[src/rtl/fetch_stage.sv]
// MIPS instruction-fetch stage: owns Pc_F, computes the next PC from decode-stage
// redirects (delay-slot semantics), and loads the IF/ID pipeline register.
module fetch_stage #(
    parameter logic [31:0] PC_RESET = 32'h0000_3000,
    parameter logic [31:0] IM_LO    = 32'h0000_3000,
    parameter logic [31:0] IM_HI    = 32'h0000_6FFC
) (
    input  logic        clk,
    input  logic        reset,
    input  logic        Stall_F,
    input  logic        Flush_D,
    input  logic [1:0]  Npc_Sel,
    input  logic        Branch_Taken,
    input  logic [31:0] Jr_Target,
    input  logic [31:0] Instruction,
    output logic [31:0] Pc_F,
    output logic [31:0] Instr_D,
    output logic [31:0] Pc_D,
    output logic [31:0] Pc8_D,
    output logic        Valid_D,
    output logic        AdEL_D,
    output logic [31:0] Fetch_Count
);

    localparam logic [1:0] NPC_SEQ    = 2'b00;
    localparam logic [1:0] NPC_BRANCH = 2'b01;
    localparam logic [1:0] NPC_JUMP   = 2'b10;
    localparam logic [1:0] NPC_JR     = 2'b11;

    logic [31:0] pc_f_q,        pc_f_d;
    logic [31:0] instr_d_q,     instr_d_d;
    logic [31:0] pc_d_q,        pc_d_d;
    logic [31:0] pc8_d_q,       pc8_d_d;
    logic        valid_d_q,     valid_d_d;
    logic        adel_d_q,      adel_d_d;
    logic [31:0] fetch_count_q, fetch_count_d;

    logic        fetch_illegal;
    logic [31:0] fetch_word;
    logic [31:0] seq_pc;
    logic [31:0] branch_offset;
    logic [31:0] branch_target;
    logic [31:0] jump_target;
    logic [31:0] next_pc;

    always_comb begin
        fetch_illegal = (pc_f_q[1:0] != 2'b00) || (pc_f_q < IM_LO) || (pc_f_q > IM_HI);
        fetch_word    = fetch_illegal ? 32'h0000_0000 : Instruction;
    end

    // Redirect targets are taken from IF/ID, i.e. the branch/jump sitting in decode.
    always_comb begin
        seq_pc        = pc_f_q + 32'd4;
        branch_offset = {{14{instr_d_q[15]}}, instr_d_q[15:0], 2'b00};
        branch_target = pc_d_q + 32'd4 + branch_offset;
        jump_target   = {pc_d_q[31:28], instr_d_q[25:0], 2'b00};
        next_pc       = seq_pc;
        if (valid_d_q) begin
            case (Npc_Sel)
                NPC_SEQ:    next_pc = seq_pc;
                NPC_BRANCH: next_pc = Branch_Taken ? branch_target : seq_pc;
                NPC_JUMP:   next_pc = jump_target;
                NPC_JR:     next_pc = Jr_Target;
                default:    next_pc = seq_pc;
            endcase
        end
    end

    always_comb begin
        pc_f_d        = pc_f_q;
        instr_d_d     = instr_d_q;
        pc_d_d        = pc_d_q;
        pc8_d_d       = pc8_d_q;
        valid_d_d     = valid_d_q;
        adel_d_d      = adel_d_q;
        fetch_count_d = fetch_count_q;

        if (!Stall_F) begin
            pc_f_d = next_pc;
        end

        // A flush wins over both a stall and a normal capture.
        if (Flush_D) begin
            instr_d_d = 32'h0000_0000;
            pc_d_d    = 32'h0000_0000;
            pc8_d_d   = 32'h0000_0000;
            valid_d_d = 1'b0;
            adel_d_d  = 1'b0;
        end else if (!Stall_F) begin
            instr_d_d     = fetch_word;
            pc_d_d        = pc_f_q;
            pc8_d_d       = pc_f_q + 32'd8;
            valid_d_d     = 1'b1;
            adel_d_d      = fetch_illegal;
            fetch_count_d = fetch_count_q + 32'd1;
        end
    end

    always_ff @(posedge clk or posedge reset) begin
        if (reset) begin
            pc_f_q        <= PC_RESET;
            instr_d_q     <= 32'h0000_0000;
            pc_d_q        <= 32'h0000_0000;
            pc8_d_q       <= 32'h0000_0000;
            valid_d_q     <= 1'b0;
            adel_d_q      <= 1'b0;
            fetch_count_q <= 32'h0000_0000;
        end else begin
            pc_f_q        <= pc_f_d;
            instr_d_q     <= instr_d_d;
            pc_d_q        <= pc_d_d;
            pc8_d_q       <= pc8_d_d;
            valid_d_q     <= valid_d_d;
            adel_d_q      <= adel_d_d;
            fetch_count_q <= fetch_count_d;
        end
    end

    assign Pc_F        = pc_f_q;
    assign Instr_D     = instr_d_q;
    assign Pc_D        = pc_d_q;
    assign Pc8_D       = pc8_d_q;
    assign Valid_D     = valid_d_q;
    assign AdEL_D      = adel_d_q;
    assign Fetch_Count = fetch_count_q;

endmodule

[config.mk]
export PLATFORM = ihp-sg13g2
export DESIGN_NAME = fetch_stage
export DESIGN_NICKNAME = d
export VERILOG_FILES = /design/src/rtl/fetch_stage.sv
export SDC_FILE = /design/constraint.sdc
export NUM_CORES = 1
export LEC_CHECK = 0
export ABC_AREA = 1
export BUFFER_PORTS_ARGS = -buffer_cell sg13g2_buf_2
export CAP_MARGIN = 20
export CORE_ASPECT_RATIO = 0.5
export CORE_MARGIN = 25
export CORE_UTILIZATION = 25
export DETAILED_ROUTE_END_ITERATION = 12
export GPL_TIMING_DRIVEN = 0
export HOLD_SLACK_MARGIN = 0.05
export PLACE_DENSITY = 0.46
export SYNTH_ARGS = -nofsm -noshare
export SYNTH_HDL_FRONTEND = slang
export SYNTH_SLANG_ARGS = --single-unit
[constraint.sdc]
create_clock -name clk -period 7.84 [get_ports clk]
set_clock_uncertainty 0.15 [all_clocks]
set_input_delay 0.392 -clock clk [delete_from_list [all_inputs] [get_ports clk]]
set_output_delay 0.392 -clock clk [all_outputs]
set_load 0.01 [all_outputs]
[ihp-sg13g2_excerpts/config.mk]
# Some lines of ihp-sg13g2/config.mk
# The design's config.mk overrides what is set with ?=.
export DONT_USE_CELLS += \
sg13g2_lgcp_1 \
sg13g2_sighold \
sg13g2_slgcp_1 \
sg13g2_dfrbp_2
export IO_PLACER_V ?= Metal2
export IO_PLACER_H ?= Metal3
export MIN_ROUTING_LAYER    ?= Metal2
export MAX_ROUTING_LAYER    ?= Metal5
[ihp-sg13g2_excerpts/tech.lef]
# Some lines of ihp-sg13g2/lef/sg13g2_tech.lef
LAYER Metal2
  TYPE ROUTING ;
  DIRECTION VERTICAL ;
  PITCH 0.48 ;
  WIDTH 0.20 ;
END Metal2
LAYER Metal3
  TYPE ROUTING ;
  DIRECTION HORIZONTAL ;
  PITCH 0.42 ;
  WIDTH 0.20 ;
END Metal3
LAYER Metal4
  TYPE ROUTING ;
  DIRECTION VERTICAL ;
  PITCH 0.48 ;
  WIDTH 0.20 ;
END Metal4
LAYER Metal5
  TYPE ROUTING ;
  DIRECTION HORIZONTAL ;
  PITCH 0.42 ;
  WIDTH 0.20 ;
END Metal5
# Some lines of ihp-sg13g2/lef/sg13g2_stdcell.lef
SITE CoreSite
  CLASS CORE ;
  SIZE 0.48 BY 3.78 ;
END CoreSite
[ihp-sg13g2_excerpts/setRC.tcl]
# Some lines of ihp-sg13g2/setRC.tcl
# Resistance in kohm and capacitance in pF, per um of wire. Final timing uses extracted values instead.
set_layer_rc -layer Metal2 -resistance 2.53519E-03 -capacitance 1.69121E-04
set_layer_rc -layer Metal3 -resistance 1.54329E-03 -capacitance 1.82832E-04
set_layer_rc -layer Metal4 -resistance 6.31424E-04 -capacitance 1.66454E-04
set_layer_rc -layer Metal5 -resistance 6.84051E-04 -capacitance 8.57431E-05
set_wire_rc -signal -resistance 2.07259E-03 -capacitance 1.73072E-04
set_wire_rc -clock -resistance 2.48603E-03 -capacitance 1.44812E-04
[ihp-sg13g2_excerpts/cells.lib]
/* Excerpt of the cell library that the flow read, with its values unchanged. It holds, for a
   selection of cell families, the type with the most total area after synthesis of the first run.
   It also covers part of the worst setup path after layout of the first run. Some of that path's
   arcs have their delay table, with only the index points near the path's slews and loads. Where
   several tables fit an arc's edges, the slowest sets its delay; tables that set no delay on this
   path are left out. Everything else is left out. */
/* ihp-sg13g2/lib/sg13g2_stdcell_typ_1p20V_25C.lib */
library (sg13g2_stdcell_typ_1p20V_25C) {
  delay_model : table_lookup;
  capacitive_load_unit (1,pf);
  leakage_power_unit : "1pW";
  time_unit : "1ns";
  voltage_unit : "1V";
  input_threshold_pct_fall : 50;
  input_threshold_pct_rise : 50;
  nom_temperature : 25;
  nom_voltage : 1.2;
  output_threshold_pct_fall : 50;
  output_threshold_pct_rise : 50;
  slew_lower_threshold_pct_fall : 20;
  slew_lower_threshold_pct_rise : 20;
  slew_upper_threshold_pct_fall : 80;
  slew_upper_threshold_pct_rise : 80;
  operating_conditions (sg13g2_stdcell_typ_1p20V_25C) {
    process : 1;
    temperature : 25;
    voltage : 1.2;
  }
  lu_table_template (TIMING_DELAY_7x7ds1) {
    variable_1 : input_net_transition;
    variable_2 : total_output_net_capacitance;
  }
  cell (sg13g2_a21oi_2) {
    area : 14.5152;
    pin (Y) {
      direction : "output";
      function : "!((A1*A2)+B1)";
      max_capacitance : 0.6;
      timing () {
        related_pin : "A1";
        timing_sense : negative_unate;
        timing_type : combinational;
        cell_rise (TIMING_DELAY_7x7ds1) {
          index_1 ("0.0186, 0.0966, 0.174");
          index_2 ("0.001, 0.0468");
          values ( \
            "0.0426892, 0.17852", \
            "0.0672979, 0.210893", \
            "0.0802396, 0.238021" \
          );
        }
      }
    }
    pin (A1) {
      direction : "input";
      capacitance : 0.00581304;
    }
    pin (A2) {
      direction : "input";
      capacitance : 0.00608028;
    }
    pin (B1) {
      direction : "input";
      capacitance : 0.00564011;
    }
  }
  cell (sg13g2_dfrbpq_1) {
    area : 48.9888;
    cell_leakage_power : 510.516;
    pin (Q) {
      direction : "output";
      function : "IQ";
      max_capacitance : 0.3;
      timing () {
        related_pin : "CLK";
        timing_sense : non_unate;
        timing_type : rising_edge;
        cell_rise (TIMING_DELAY_7x7ds1) {
          index_1 ("0.0186, 0.0966");
          index_2 ("0.001, 0.0234, 0.039");
          values ( \
            "0.156312, 0.221556, 0.264872", \
            "0.193883, 0.259702, 0.303134" \
          );
        }
      }
    }
    pin (CLK) {
      direction : "input";
      capacitance : 0.00276968;
    }
    pin (D) {
      direction : "input";
      capacitance : 0.00141962;
    }
    pin (RESET_B) {
      direction : "input";
      capacitance : 0.00508666;
    }
    ff (IQ,IQN) {
      clear : "RESET_B'";
      clocked_on : "CLK";
      next_state : "D";
    }
  }
  cell (sg13g2_inv_1) {
    area : 5.4432;
    pin (Y) {
      direction : "output";
      function : "!(A)";
      max_capacitance : 0.3;
      timing () {
        related_pin : "A";
        timing_sense : negative_unate;
        timing_type : combinational;
        cell_fall (TIMING_DELAY_7x7ds1) {
          index_1 ("0.0966, 0.174");
          index_2 ("0.001, 0.0234, 0.039");
          values ( \
            "0.0396842, 0.11785, 0.155482", \
            "0.0504068, 0.151895, 0.196172" \
          );
        }
      }
    }
    pin (A) {
      direction : "input";
      capacitance : 0.00286745;
    }
  }
  cell (sg13g2_nand2_1) {
    area : 7.2576;
    cell_leakage_power : 81.2456;
    pin (Y) {
      direction : "output";
      function : "!(A*B)";
      max_capacitance : 0.3;
      timing () {
        related_pin : "A";
        timing_sense : negative_unate;
        timing_type : combinational;
        cell_fall (TIMING_DELAY_7x7ds1) {
          index_1 ("0.0186, 0.0966");
          index_2 ("0.001, 0.0234");
          values ( \
            "0.0301493, 0.124142", \
            "0.0529312, 0.165599" \
          );
        }
      }
    }
    pin (A) {
      direction : "input";
      capacitance : 0.00288593;
    }
    pin (B) {
      direction : "input";
      capacitance : 0.00297812;
    }
  }
  cell (sg13g2_o21ai_1) {
    area : 9.072;
    cell_leakage_power : 126.64;
    pin (Y) {
      direction : "output";
      function : "!((A1+A2)*B1)";
      max_capacitance : 0.3;
      timing () {
        related_pin : "B1";
        timing_sense : negative_unate;
        timing_type : combinational;
        when : "(!A1 * A2)";
        cell_rise (TIMING_DELAY_7x7ds1) {
          index_1 ("0.0186, 0.0966");
          index_2 ("0.001, 0.0234");
          values ( \
            "0.0262113, 0.103863", \
            "0.049992, 0.147256" \
          );
        }
      }
    }
    pin (A1) {
      direction : "input";
      capacitance : 0.00337155;
    }
    pin (A2) {
      direction : "input";
      capacitance : 0.0033406;
    }
    pin (B1) {
      direction : "input";
      capacitance : 0.00320963;
    }
  }
  cell (sg13g2_xnor2_1) {
    area : 14.5152;
    cell_leakage_power : 194.767;
    pin (Y) {
      direction : "output";
      function : "!(A^B)";
      max_capacitance : 0.3;
    }
    pin (A) {
      direction : "input";
      capacitance : 0.00562179;
    }
    pin (B) {
      direction : "input";
      capacitance : 0.00508831;
    }
  }
  cell (sg13g2_xor2_1) {
    area : 14.5152;
    pin (X) {
      direction : "output";
      function : "(A^B)";
      max_capacitance : 0.3;
      timing () {
        related_pin : "B";
        timing_sense : positive_unate;
        timing_type : combinational;
        when : "!A";
        cell_rise (TIMING_DELAY_7x7ds1) {
          index_1 ("0.0186, 0.0966, 0.174");
          index_2 ("0.001, 0.0234");
          values ( \
            "0.0748588, 0.203347", \
            "0.106176, 0.236836", \
            "0.127468, 0.258204" \
          );
        }
      }
    }
    pin (A) {
      direction : "input";
      capacitance : 0.00574527;
    }
    pin (B) {
      direction : "input";
      capacitance : 0.00513561;
    }
  }
}
Use of the excerpt's cells after synthesis of the first run --
Instances and area:
- dfrbpq_1 | number 159, total area 7789.2 µm²
- o21ai_1 | number 144, total area 1306.4 µm²
- nand2_1 | number 168, total area 1219.3 µm²
- xnor2_1 | number 72, total area 1045.1 µm²
- inv_1 | number 161, total area 876.4 µm²
- xor2_1 | number 19, total area 275.8 µm²
- a21oi_2 | number 3, total area 43.5 µm²
- other types (25) | number 523, total area 4759.4 µm²
- total | number 1249, total area 17315.1 µm²

Cell delays on the worst setup path of the routed design of the first run --
Loads are pin plus wire capacitance. Wire resistance can move a delay away from a plain table lookup.
Launch: path kind reg-to-reg, launch clock arrival 0.2850 ns
Arcs:
- dfrbpq_1 | pins CLK to Q, edges rise to rise, input wire delay 0.0000 ns, slew at the input 0.0207 ns, load 0.0383 pF, cell delay 0.2638 ns
- inv_1 | pins A to Y, edges rise to fall, input wire delay 0.0005 ns, slew at the input 0.1604 ns, load 0.0060 pF, cell delay 0.0701 ns
- nand2_2 | pins A to Y, edges fall to rise, input wire delay 0.0000 ns, slew at the input 0.0481 ns, load 0.0120 pF, cell delay 0.0455 ns
- nand2_1 | pins A to Y, edges rise to fall, input wire delay 0.0001 ns, slew at the input 0.0403 ns, load 0.0033 pF, cell delay 0.0467 ns
- nand2_1 | pins A to Y, edges fall to rise, input wire delay 0.0000 ns, slew at the input 0.0345 ns, load 0.0086 pF, cell delay 0.0504 ns
- nand3_1 | pins A to Y, edges rise to fall, input wire delay 0.0000 ns, slew at the input 0.0543 ns, load 0.0115 pF, cell delay 0.1221 ns
- nand2_2 | pins A to Y, edges fall to rise, input wire delay 0.0001 ns, slew at the input 0.1216 ns, load 0.0159 pF, cell delay 0.0737 ns
- nand2_2 | pins A to Y, edges rise to fall, input wire delay 0.0002 ns, slew at the input 0.0583 ns, load 0.0066 pF, cell delay 0.0520 ns
- nand2_2 | pins A to Y, edges fall to rise, input wire delay 0.0001 ns, slew at the input 0.0461 ns, load 0.0101 pF, cell delay 0.0418 ns
- nand2_2 | pins A to Y, edges rise to fall, input wire delay 0.0001 ns, slew at the input 0.0386 ns, load 0.0111 pF, cell delay 0.0565 ns
- nand2_2 | pins A to Y, edges fall to rise, input wire delay 0.0001 ns, slew at the input 0.0545 ns, load 0.0160 pF, cell delay 0.0542 ns
- nand3_1 | pins A to Y, edges rise to fall, input wire delay 0.0002 ns, slew at the input 0.0503 ns, load 0.0068 pF, cell delay 0.0905 ns
- (+10 left out)
- o21ai_1 | pins B1 to Y, edges fall to rise, input wire delay 0.0001 ns, slew at the input 0.0406 ns, load 0.0147 pF, cell delay 0.0836 ns
- nand2_2 | pins A to Y, edges rise to fall, input wire delay 0.0002 ns, slew at the input 0.1766 ns, load 0.0068 pF, cell delay 0.0791 ns
- nand2_2 | pins A to Y, edges fall to rise, input wire delay 0.0000 ns, slew at the input 0.0573 ns, load 0.0154 pF, cell delay 0.0542 ns
- nand2_2 | pins A to Y, edges rise to fall, input wire delay 0.0001 ns, slew at the input 0.0500 ns, load 0.0090 pF, cell delay 0.0551 ns
- nand2_2 | pins A to Y, edges fall to rise, input wire delay 0.0001 ns, slew at the input 0.0429 ns, load 0.0208 pF, cell delay 0.0580 ns
- nand3_1 | pins A to Y, edges rise to fall, input wire delay 0.0004 ns, slew at the input 0.0614 ns, load 0.0067 pF, cell delay 0.0941 ns
- nand2_2 | pins A to Y, edges fall to rise, input wire delay 0.0001 ns, slew at the input 0.0979 ns, load 0.0072 pF, cell delay 0.0514 ns
- xor2_1 | pins B to X, edges rise to rise, input wire delay 0.0001 ns, slew at the input 0.0400 ns, load 0.0148 pF, cell delay 0.1630 ns
- nand2_2 | pins A to Y, edges rise to fall, input wire delay 0.0004 ns, slew at the input 0.1476 ns, load 0.0094 pF, cell delay 0.0817 ns
- nand2b_2 | pins B to Y, edges fall to rise, input wire delay 0.0001 ns, slew at the input 0.0819 ns, load 0.0070 pF, cell delay 0.0464 ns
- nand2_2 | pins A to Y, edges rise to fall, input wire delay 0.0001 ns, slew at the input 0.0358 ns, load 0.0092 pF, cell delay 0.0512 ns
- a21oi_2 | pins A1 to Y, edges fall to rise, input wire delay 0.0001 ns, slew at the input 0.0669 ns, load 0.0047 pF, cell delay 0.0692 ns
At the end point: data arrival time 2.9012 ns, required time 7.8597 ns, path slack 4.9586 ns

==> impl_metrics.ini, run 1 <==
[run_status]
status = finished, violations left
violations = max-fanout violations

[setup_path]
end_kind = flop
cp_common_cell = nand2_2
arrival_ns = 2.90
start_kind = flop
cp.required_ns = 7.86
critical-path-top-delay-family = simple AND/OR/NAND/NOR gates
critPathSlowestCell = dfrbpq_1
cp.depth = 33
critPathMaxStageDelay_ns = 0.26
rr_worst_depth = 33
critical_path_buf_inv_count = 2
cp_max_fo = 5
crit_type = flop to flop

[detailed_routing]
vias = 9914
wl_per_cell_um = 38.8
remaining_drc_errors = 0
final_antenna_net_count = 0
first_iter_violations = 570
drtPass1Iterations = 5
wl_mm = 62.9
vias_per_cell = 6.11

[clock_network]
clkSinkCount = 159
post_cts.repair.setup_buffers = 0
cts_inserted_buffers = 49
clk_pin_slew_ns = 0.02
cts_max_level = 5
cts_tree = done
insertion_delay_ns = 0.31
clock_path_buffers = 3
cts_root_buffer = buf_16

[timing]
slew_headroom = 0.840
drv_fanout = 1
finalSetupTns_ns = 0
grt_setup_unrepaired = no
period_minus_slack_ns = 2.88
finalSetupViolations = 0
finalCritPeriodShare = 0.368
fmax_ghz = 0.347
hold_viol_final = 0
worst_pin_slew_ns = 0.402
slew_viol_final = 0

[die]
ioPinCount = 233
die_h_um = 236
core-area_um2 = 67400
die_area_um2 = 99700
die_x_um = 422
rows = 48
initial_core_util = 0.257
tapCellCount = 0

[finish]
drive_gt1_frac = 0.202
final_nets = 1694
fin_cells = 1622
nFillCells = 4506
diodes = 0
area_growth_pct = 29.5

[placement]
gp_congestion = 0.486
io_buffers = 232
hpwl_mm = 51.9
dp_cells = 1559

[run]
drv_cap = 0

[worst_hold_path]
hold_path_depth = 2
worstHoldPathType = input pin to flop

[global_route]
grt_pass1_vias = 9950
grt_pass1_wl_mm = 86.7
grt_start_max_net_pins = 17
antenna_found_initial = 0
grt_overflow = 0
grtUsageTotal = 0.0807

[logic_synthesis]
syn_avg_cell_area_um2 = 13.9
yosys-top-cells-area = dfrbpq_1 45%, o21ai_1 7.5%, nand2_1 7.0%
ys_ff_latch = 159
synthCells = 1249
synthesis.nets = 1320
synth_ff_type = dfrbpq_1
yosys_warnings = 1
synth_area_um2 = 17300
yosysSeqAreaShare = 0.450
ys_types = 32
yosysTopAreaCellShare = 0.450
synth_top_area_cell = dfrbpq_1

[power]
power-per-cell-area_nw_per_um2 = 130
leakage_uw = 2.93
irDropWorstVdd_mv = 6.06
[synth_stat cells, drive strengths merged, types with 8 or more instances]
master and count:
nand2 196, inv 166, dfrbpq 159, o21ai 144, nor2 135, nand3 83
a21oi 72, xnor2 72, buf 59, a22oi 41, xor2 19, nand4 15
nor3 15, a21o 14, nor2b 14, a221oi 11, nor4 9, nand2b 8
[where the power goes]
group          internal (uW)  switching (uW)
sequential              1200            60.4
combinational            143             255
clock                    905             346
total                   2250             661
[path summary, 6_finish.rpt]
path	start	to	slack, ns
worst min-delay path	Flush_D	Valid_D$_DFFE_PP0P_	0.1
max in group asynchronous	reset	Pc8_D[20]$_DFFE_PP0P_	5.93
worst max-delay path	Pc_D[2]$_DFFE_PP0P_	Pc_F[31]$_DFFE_PP0N_	4.96
min in group asynchronous	reset	Pc_F[11]$_DFFE_PP0N_	0.56
worst max register to register	Pc_D[2]$_DFFE_PP0P_	Pc_F[31]$_DFFE_PP0N_	4.96
worst min register to register	Fetch_Count[31]$_DFFE_PP0P_	Fetch_Count[31]$_DFFE_PP0P_	0.13
[layout by cell type, fill, tap and decap left out, types with 3 or more instances in the layout]
cell           netlist  routed
a21o_1              14      14
a21oi_1             69      69
a21oi_2              3       3
a221oi_1            11      11
a22oi_1             41      41
and2_1               6       6
and3_1               3       3
buf_1               54     132
buf_16               0      49
buf_2                1     233
buf_4                3       3
dfrbpq_1           159     159
dlygate4sd3_1        0      13
inv_1              161     162
inv_2                5       5
nand2_1            168     168
nand2_2             28      28
nand2b_1             6       6
nand3_1             83      83
nand3b_1             4       4
nand4_1             15      15
nor2_1             132     132
nor2_2               3       3
nor2b_1             14      14
nor3_1              15      15
nor4_1               9       9
o21ai_1            144     144
xnor2_1             72      72
xor2_1              19      19
[registers in the layout, indices dropped and copies added (netlist names)]
signal,count
Pc8_D,29
Instr_D,32
Valid_D,1
AdEL_D,1
Pc_F,32
Fetch_Count,32
Pc_D,32
[layer usage]
layer   part of all wire  GRT usage  vias up  wire length [um]
Metal5           0.00065          0        -                41
Metal4             0.028   0.000214        4              1790
Metal3              0.41      0.122      210             25700
Metal2              0.56      0.210     4711             35300
Metal1                 -          -     4989                 -
[through the flow]
stage | total power (uW) | setup slack (ns) | cell area (um2) | util | hold slack, ns
final | 2920 | 4.96 | 22400 | 0.333 | 0.0983
after floorplan | 1460 | 4.38 | 17300 | - | 0.136
after CTS | 2920 | 4.96 | 22200 | 0.330 | 0.0603
after global placement | 1670 | 2.85 | 19400 | 0.288 | 0.127
after global routing | 3010 | 4.70 | 22400 | 0.333 | 0.0529
after detailed placement | 1670 | 4.96 | 20000 | 0.297 | 0.132
[cell type report]
cell class              instances  area [um2]  share of cell area
plain buffers                  60         483              0.0215
clock buffers                  49        2220              0.0991
clock inverters                 1        5.44            0.000243
inverters                     166         913              0.0407
multi-input cells             864        8130               0.363
flip-flops and latches        159        7790               0.347
repair buffers                323        2880               0.129
[cells by family after synthesis]
logic type | count (synthesis) | share of synthesized area
xor+xnor | 91 | 0.0763
simple gates | 491 | 0.234
flops | 159 | 0.450
compound gates | 282 | 0.159
buf+inv | 226 | 0.0806
[timing repair]
item                                   4_1_cts  5_1_grt
hold buffers                                 0       13
endpoints found under the hold margin        0       13
gates resized for setup                      0        0
(Power assumes the default switching activity.)
==> inputs of run 2 (changes only) <==
==> constraint.sdc (replaced) <==
create_clock -name clk -period 2.69 [get_ports clk]
set_clock_uncertainty 0.15 [all_clocks]
set_input_delay 0.1345 -clock clk [delete_from_list [all_inputs] [get_ports clk]]
set_output_delay 0.1345 -clock clk [all_outputs]
set_load 0.01 [all_outputs]
==> run 2 against run 1 <==
The run ends with max-fanout violations, negative setup slack unresolved. Total power rose to 2.9 times the previous value. Register-to-register slack got worse by 5.1 ns. Clock power rose to 2.9 times the previous value. Worst setup slack got worse by 5.1 ns. Sequential share of layout area fell by 2.2 points. Final cell count rose by 8.7%. Maximum frequency rose by 1.7%. Global-route usage rose by 0.37 points. Utilization rose by 2.3 points. Via count rose by 6.1%. Sequential power rose to 2.9 times the previous value. Critical endpoint is now Pc_F[5]$_DFFE_PP0N_. Highest routed layer unchanged.
==> impl_metrics.ini, run 2 (synthesized netlist as in run 1, its figures left out) <==
[run_status]
status = finished, violations left
violations = max-fanout violations, negative setup slack

[die]
die_h_um = 236
rows = 48
ioPinCount = 233
initial_core_util = 0.257
die_area_um2 = 99700
tapCellCount = 0
core-area_um2 = 67400
die_x_um = 422

[finish]
diodes = 0
drive_gt1_frac = 0.200
final_nets = 1835
layout_commonest_cell = buf_2
fin_cells = 1763
utilization = 0.356
final_cell_mix = 237 x buf_2, 216 x buf_1, 163 x nand2_1, 159 x inv_1, 150 x dfrbpq_1
area_growth_pct = 38.7
nFillCells = 4454
final_area_um2 = 24000

[placement]
io_buffers = 232
gp_congestion = 0.483
place_worst_setup_slack_ns = -0.167
place_area_um2 = 20000
dp_cells = 1559
hpwl_mm = 51.9

[setup_path]
rr_worst_depth = 34
start_kind = flop
critical-path-top-delay-family = buffers and inverters
rr_endpoint = Pc_F[5]$_DFFE_PP0N_
critPathMaxStageDelay_ns = 0.19
arrival_ns = 2.85
r2r_start = Pc_D[2]$_DFFE_PP0P_
r2r_setup_slack_ns = -0.14
crit_type = flop to flop
cp_common_cell = buf_1
critPathSlowestCell = dfrbpq_2
critical_path_buf_inv_count = 27
end_kind = flop
cp.required_ns = 2.70
cp_max_fo = 2

[detailed_routing]
wl_mm = 65.1
dr_wl_metal3_mm = 26.0
final_antenna_net_count = 0
metal4_length_mm = 2.26
drt-metal2-wl_mm = 36.7
wl_per_cell_um = 36.9
vias = 10500
drtPass1Iterations = 7
first_iter_violations = 607
remaining_drc_errors = 0
vias_per_cell = 5.96

[global_route]
grt_pass1_vias = 10600
antenna_found_initial = 0
grt_start_max_net_pins = 17
grtUsageTotal = 0.0844
grt_overflow = 0
grt_pass1_wl_mm = 91.4

[timing]
fin_hold_ws_ns = 0.103
worst_slack_ns = -0.143
period_minus_slack_ns = 2.83
finalSetupViolations = 8
slew_viol_final = 0
hold_viol_final = 0
slew_headroom = 0.852
worst_pin_slew_ns = 0.371
grt_setup_unrepaired = yes
drv_fanout = 1
fmax_ghz = 0.353
finalCritPeriodShare = 1.05

[worst_hold_path]
hold_path_depth = 6
hp-start = Jr_Target[31]
worstHoldPathType = input pin to flop
min_to = Pc_F[31]$_DFFE_PP0N_

[run]
drv_cap = 0

[clock_network]
clk_pin_slew_ns = 0.02
cts_root_buffer = buf_16
clock_path_buffers = 3
cts_tree = done
insertion_delay_ns = 0.30
cts_inserted_buffers = 49
cts_max_level = 5
clkSinkCount = 159

[power]
irDropWorstVdd_mv = 6.03
power-per-cell-area_nw_per_um2 = 358
leakage_uw = 2.86
[run 2: worst max path at each step]
stage / start / end / slack (ns) / cells past startpoint
after global routing: Pc_D[5]$_DFFE_PP0P_ / Pc_F[31]$_DFFE_PP0N_ / -0.34 / 31
after CTS: Pc_D[5]$_DFFE_PP0P_ / Pc_F[31]$_DFFE_PP0N_ / -0.02 / 30
final: Pc_D[2]$_DFFE_PP0P_ / Pc_F[5]$_DFFE_PP0N_ / -0.14 / 34
after floorplan: Instr_D[3]$_DFFE_PP0P_ / Pc_F[31]$_DFFE_PP0N_ / 0.31 / 30
after detailed placement: Pc_D[2]$_DFFE_PP0P_ / Pc_F[31]$_DFFE_PP0N_ / -0.17 / 33
after global placement: Pc_D[2]$_DFFE_PP0P_ / Pc_F[31]$_DFFE_PP0N_ / -0.18 / 33
[run 2: cell type report]
cell class / count / area [um2] / area share
inverter: 166 / 922 / 0.0384
clock buffer: 49 / 2220 / 0.0926
timing repair buffer: 464 / 4400 / 0.183
clock inverter: 1 / 5.44 / 0.000227
multi-input combinational: 864 / 8170 / 0.340
buffer: 60 / 483 / 0.0201
sequential: 159 / 7810 / 0.325
[run 2: through the flow]
step | setup TNS, ns | power (uW)
after floorplan | 0 | 4250
after global placement | -3.61 | 4830
after detailed placement | -0.503 | 4850
after CTS | -0.0158 | 8600
after global routing | -2.86 | 8870
final | -0.831 | 8590
[run 2: metal layers]
metal | vias to the layer above | GRT usage | share of wire
Metal4 | 6 | 0.00218 | 0.035
Metal3 | 264 | 0.124 | 0.40
Metal2 | 4977 | 0.222 | 0.56
Metal1 | 5269 | - | -
Metal5 | - | 0.000374 | 0.0015
[run 2: repair_timing]
item,in CTS,in global routing
endpoints found under the setup margin,6,34
endpoints found under the hold margin,70,0
resized for setup,13,12
hold buffers,65,0
pin swaps,8,12
setup buffers,88,21
[run 2: worst reg2reg max path: cells and delay by family (launching register included)]
family | cells | stage delay [ns]
buffers and inverters | 27 | 1.86
AND/OR/NAND/NOR | 5 | 0.31
flip-flops | 1 | 0.19
AO/OA/AOI/OAI | 2 | 0.20
[run 2: power by group]
part	switching, uW	total (uW)	internal (uW)
combinational	765	1240	479
clock	1010	3650	2640
sequential	176	3690	3510
==> inputs of run 3 (changes only) <==
--- a/config.mk
+++ b/config.mk
@@ -14,7 +14,8 @@
 export DETAILED_ROUTE_END_ITERATION = 12
 export GPL_TIMING_DRIVEN = 0
 export HOLD_SLACK_MARGIN = 0.05
-export PLACE_DENSITY = 0.46
+export PLACE_DENSITY = 0.47
+export SKIP_CTS_REPAIR_TIMING = 1
 export SYNTH_ARGS = -nofsm -noshare
 export SYNTH_HDL_FRONTEND = slang
 export SYNTH_SLANG_ARGS = --single-unit
==> constraint.sdc (replaced) <==
create_clock -name clk -period 2.39 [get_ports clk]
set_clock_uncertainty 0.15 [all_clocks]
set_input_delay 0.1195 -clock clk [delete_from_list [all_inputs] [get_ports clk]]
set_output_delay 0.1195 -clock clk [all_outputs]
set_load 0.01 [all_outputs]
==> run 3 against run 2 <==
The flow still finishes with violations (max-fanout violations, negative setup slack). Clock-buffer cell count stayed put. Via count down 2.3%. Clock power up 12%. Routed wire length down 1.9%. Register-to-register slack lost 0.15 ns. Total power up 12%. Die area stayed put. Sequential share of layout area up 0.48 points. Sequential power is 12% higher.
==> impl_metrics.ini, run 3 (synthesized netlist as in run 1, its figures left out) <==
[timing]
fmax_ghz = 0.373
slew_viol_final = 0
finalCritPeriodShare = 1.12
finalSetupTns_ns = -2.11
drv_fanout = 1
worst_slack_ns = -0.291
finalSetupViolations = 18
slew_headroom = 0.847
grt_setup_unrepaired = yes
period_minus_slack_ns = 2.68
worst_pin_slew_ns = 0.383
fin_hold_ws_ns = 0.0642
hold_viol_final = 0

[global_route]
grt_overflow = 0
grt_start_max_net_pins = 17
grt_pass1_wl_mm = 86.4
grtUsageTotal = 0.0805
antenna_found_initial = 0
grt_pass1_vias = 9806

[setup_path]
cp_common_cell = nand2_2
crit_type = flop to flop
cp_max_fo = 4
critPathCapture = Pc_F[31]$_DFFE_PP0N_
r2r_setup_slack_ns = -0.29
rr_endpoint = Pc_F[31]$_DFFE_PP0N_
critPathMaxStageDelay_ns = 0.20
cp.required_ns = 2.40
start_kind = flop
setup.worst_path.start = Instr_D[1]$_DFFE_PP0P_
end_kind = flop
r2r_start = Instr_D[1]$_DFFE_PP0P_
arrival_ns = 2.70
rr_worst_depth = 33
critPathSlowestCell = dfrbpq_2

[detailed_routing]
first_iter_violations = 635
vias_per_cell = 5.98
wl_per_cell_um = 37.1
drtPass1Iterations = 4
vias = 10300
wl_mm = 63.8
final_antenna_net_count = 0
remaining_drc_errors = 0

[die]
initial_core_util = 0.257
ioPinCount = 233
die_h_um = 236
core-area_um2 = 67400
die_x_um = 422
tapCellCount = 0
die_area_um2 = 99700
rows = 48

[clock_network]
cts_max_level = 5
cts_inserted_buffers = 49
clk_pin_slew_ns = 0.02
clock_path_buffers = 3
insertion_delay_ns = 0.29
clkSinkCount = 159
cts_root_buffer = buf_16
cts_tree = done

[finish]
diodes = 0
nFillCells = 4506
area_growth_pct = 36.7
final_nets = 1790
drive_gt1_frac = 0.207
final_area_um2 = 23700
layout_commonest_cell = buf_2
multi_input_area_um2 = 8190
ff_latch_area_um2 = 7810
final_cell_mix = 234 x buf_2, 178 x buf_1, 160 x nand2_1, 157 x inv_1, 149 x dfrbpq_1

[power]
leakage_uw = 2.86
p_total_uw = 9640
irDropWorstVdd_mv = 9.51
power-per-cell-area_nw_per_um2 = 407

[run_status]
violations = max-fanout violations, negative setup slack
status = finished, violations left

[placement]
gp_congestion = 0.483
place_area_um2 = 20000
hpwl_mm = 51.8
place_worst_setup_slack_ns = -0.432
io_buffers = 232

[worst_hold_path]
worstHoldPathType = input pin to flop
hp-start = Jr_Target[22]

[run]
drv_cap = 0
## run 3: metal layers
| layer | wire length (um) | vias up | global-route usage | part of all wire |
|---|---|---|---|---|
| Metal1 | - | 5179 | - | - |
| Metal2 | 36100 | 4851 | 0.210 | 0.57 |
| Metal3 | 25800 | 236 | 0.121 | 0.40 |
| Metal4 | 1760 | 6 | 0.000257 | 0.028 |
| Metal5 | 136 | - | 0.000510 | 0.0021 |
## run 3: final cells by class
cell class                      instances  area share
Multi-Input combinational cell        864       0.346
Sequential cell                       159       0.330
Timing Repair Buffer                  419       0.170
Clock buffer                           49      0.0939
Inverter                              166      0.0394
Buffer                                 60      0.0204
Clock inverter                          1    0.000230
## run 3: worst min path at each step
stage / cells past startpoint / to
finish: 5 / Pc_F[22]$_DFFE_PP0N_
global route: 5 / Pc_F[22]$_DFFE_PP0N_
CTS: 2 / Valid_D$_DFFE_PP0P_
detailed placement: 2 / Valid_D$_DFFE_PP0P_
global placement: 2 / Valid_D$_DFFE_PP0P_
floorplan: 1 / Valid_D$_DFFE_PP0P_
## run 3: report_power, final
group / internal [uW] / switching [uW]
Clock: 2970 / 1130
Sequential: 3960 / 193
Combinational: 527 / 862
Total: 7450 / 2190
## run 3: worst max-delay path, delay by kind of cell, from the launching register on
kind,cells,cell delay (ns)
AND/OR/NAND/NOR,27,1.78
AO/OA/AOI/OAI,3,0.22
flip-flops,1,0.20
XOR/XNOR,1,0.12
buffers and inverters,2,0.07
## run 3: through the flow
stage / utilization / instances
2_1_floorplan: - / 1249
3_3_place_gp: 0.288 / 1481
3_5_place_dp: 0.296 / 1558
4_1_cts: 0.329 / 1608
5_1_grt: 0.351 / 1718
6_report: 0.351 / 1718
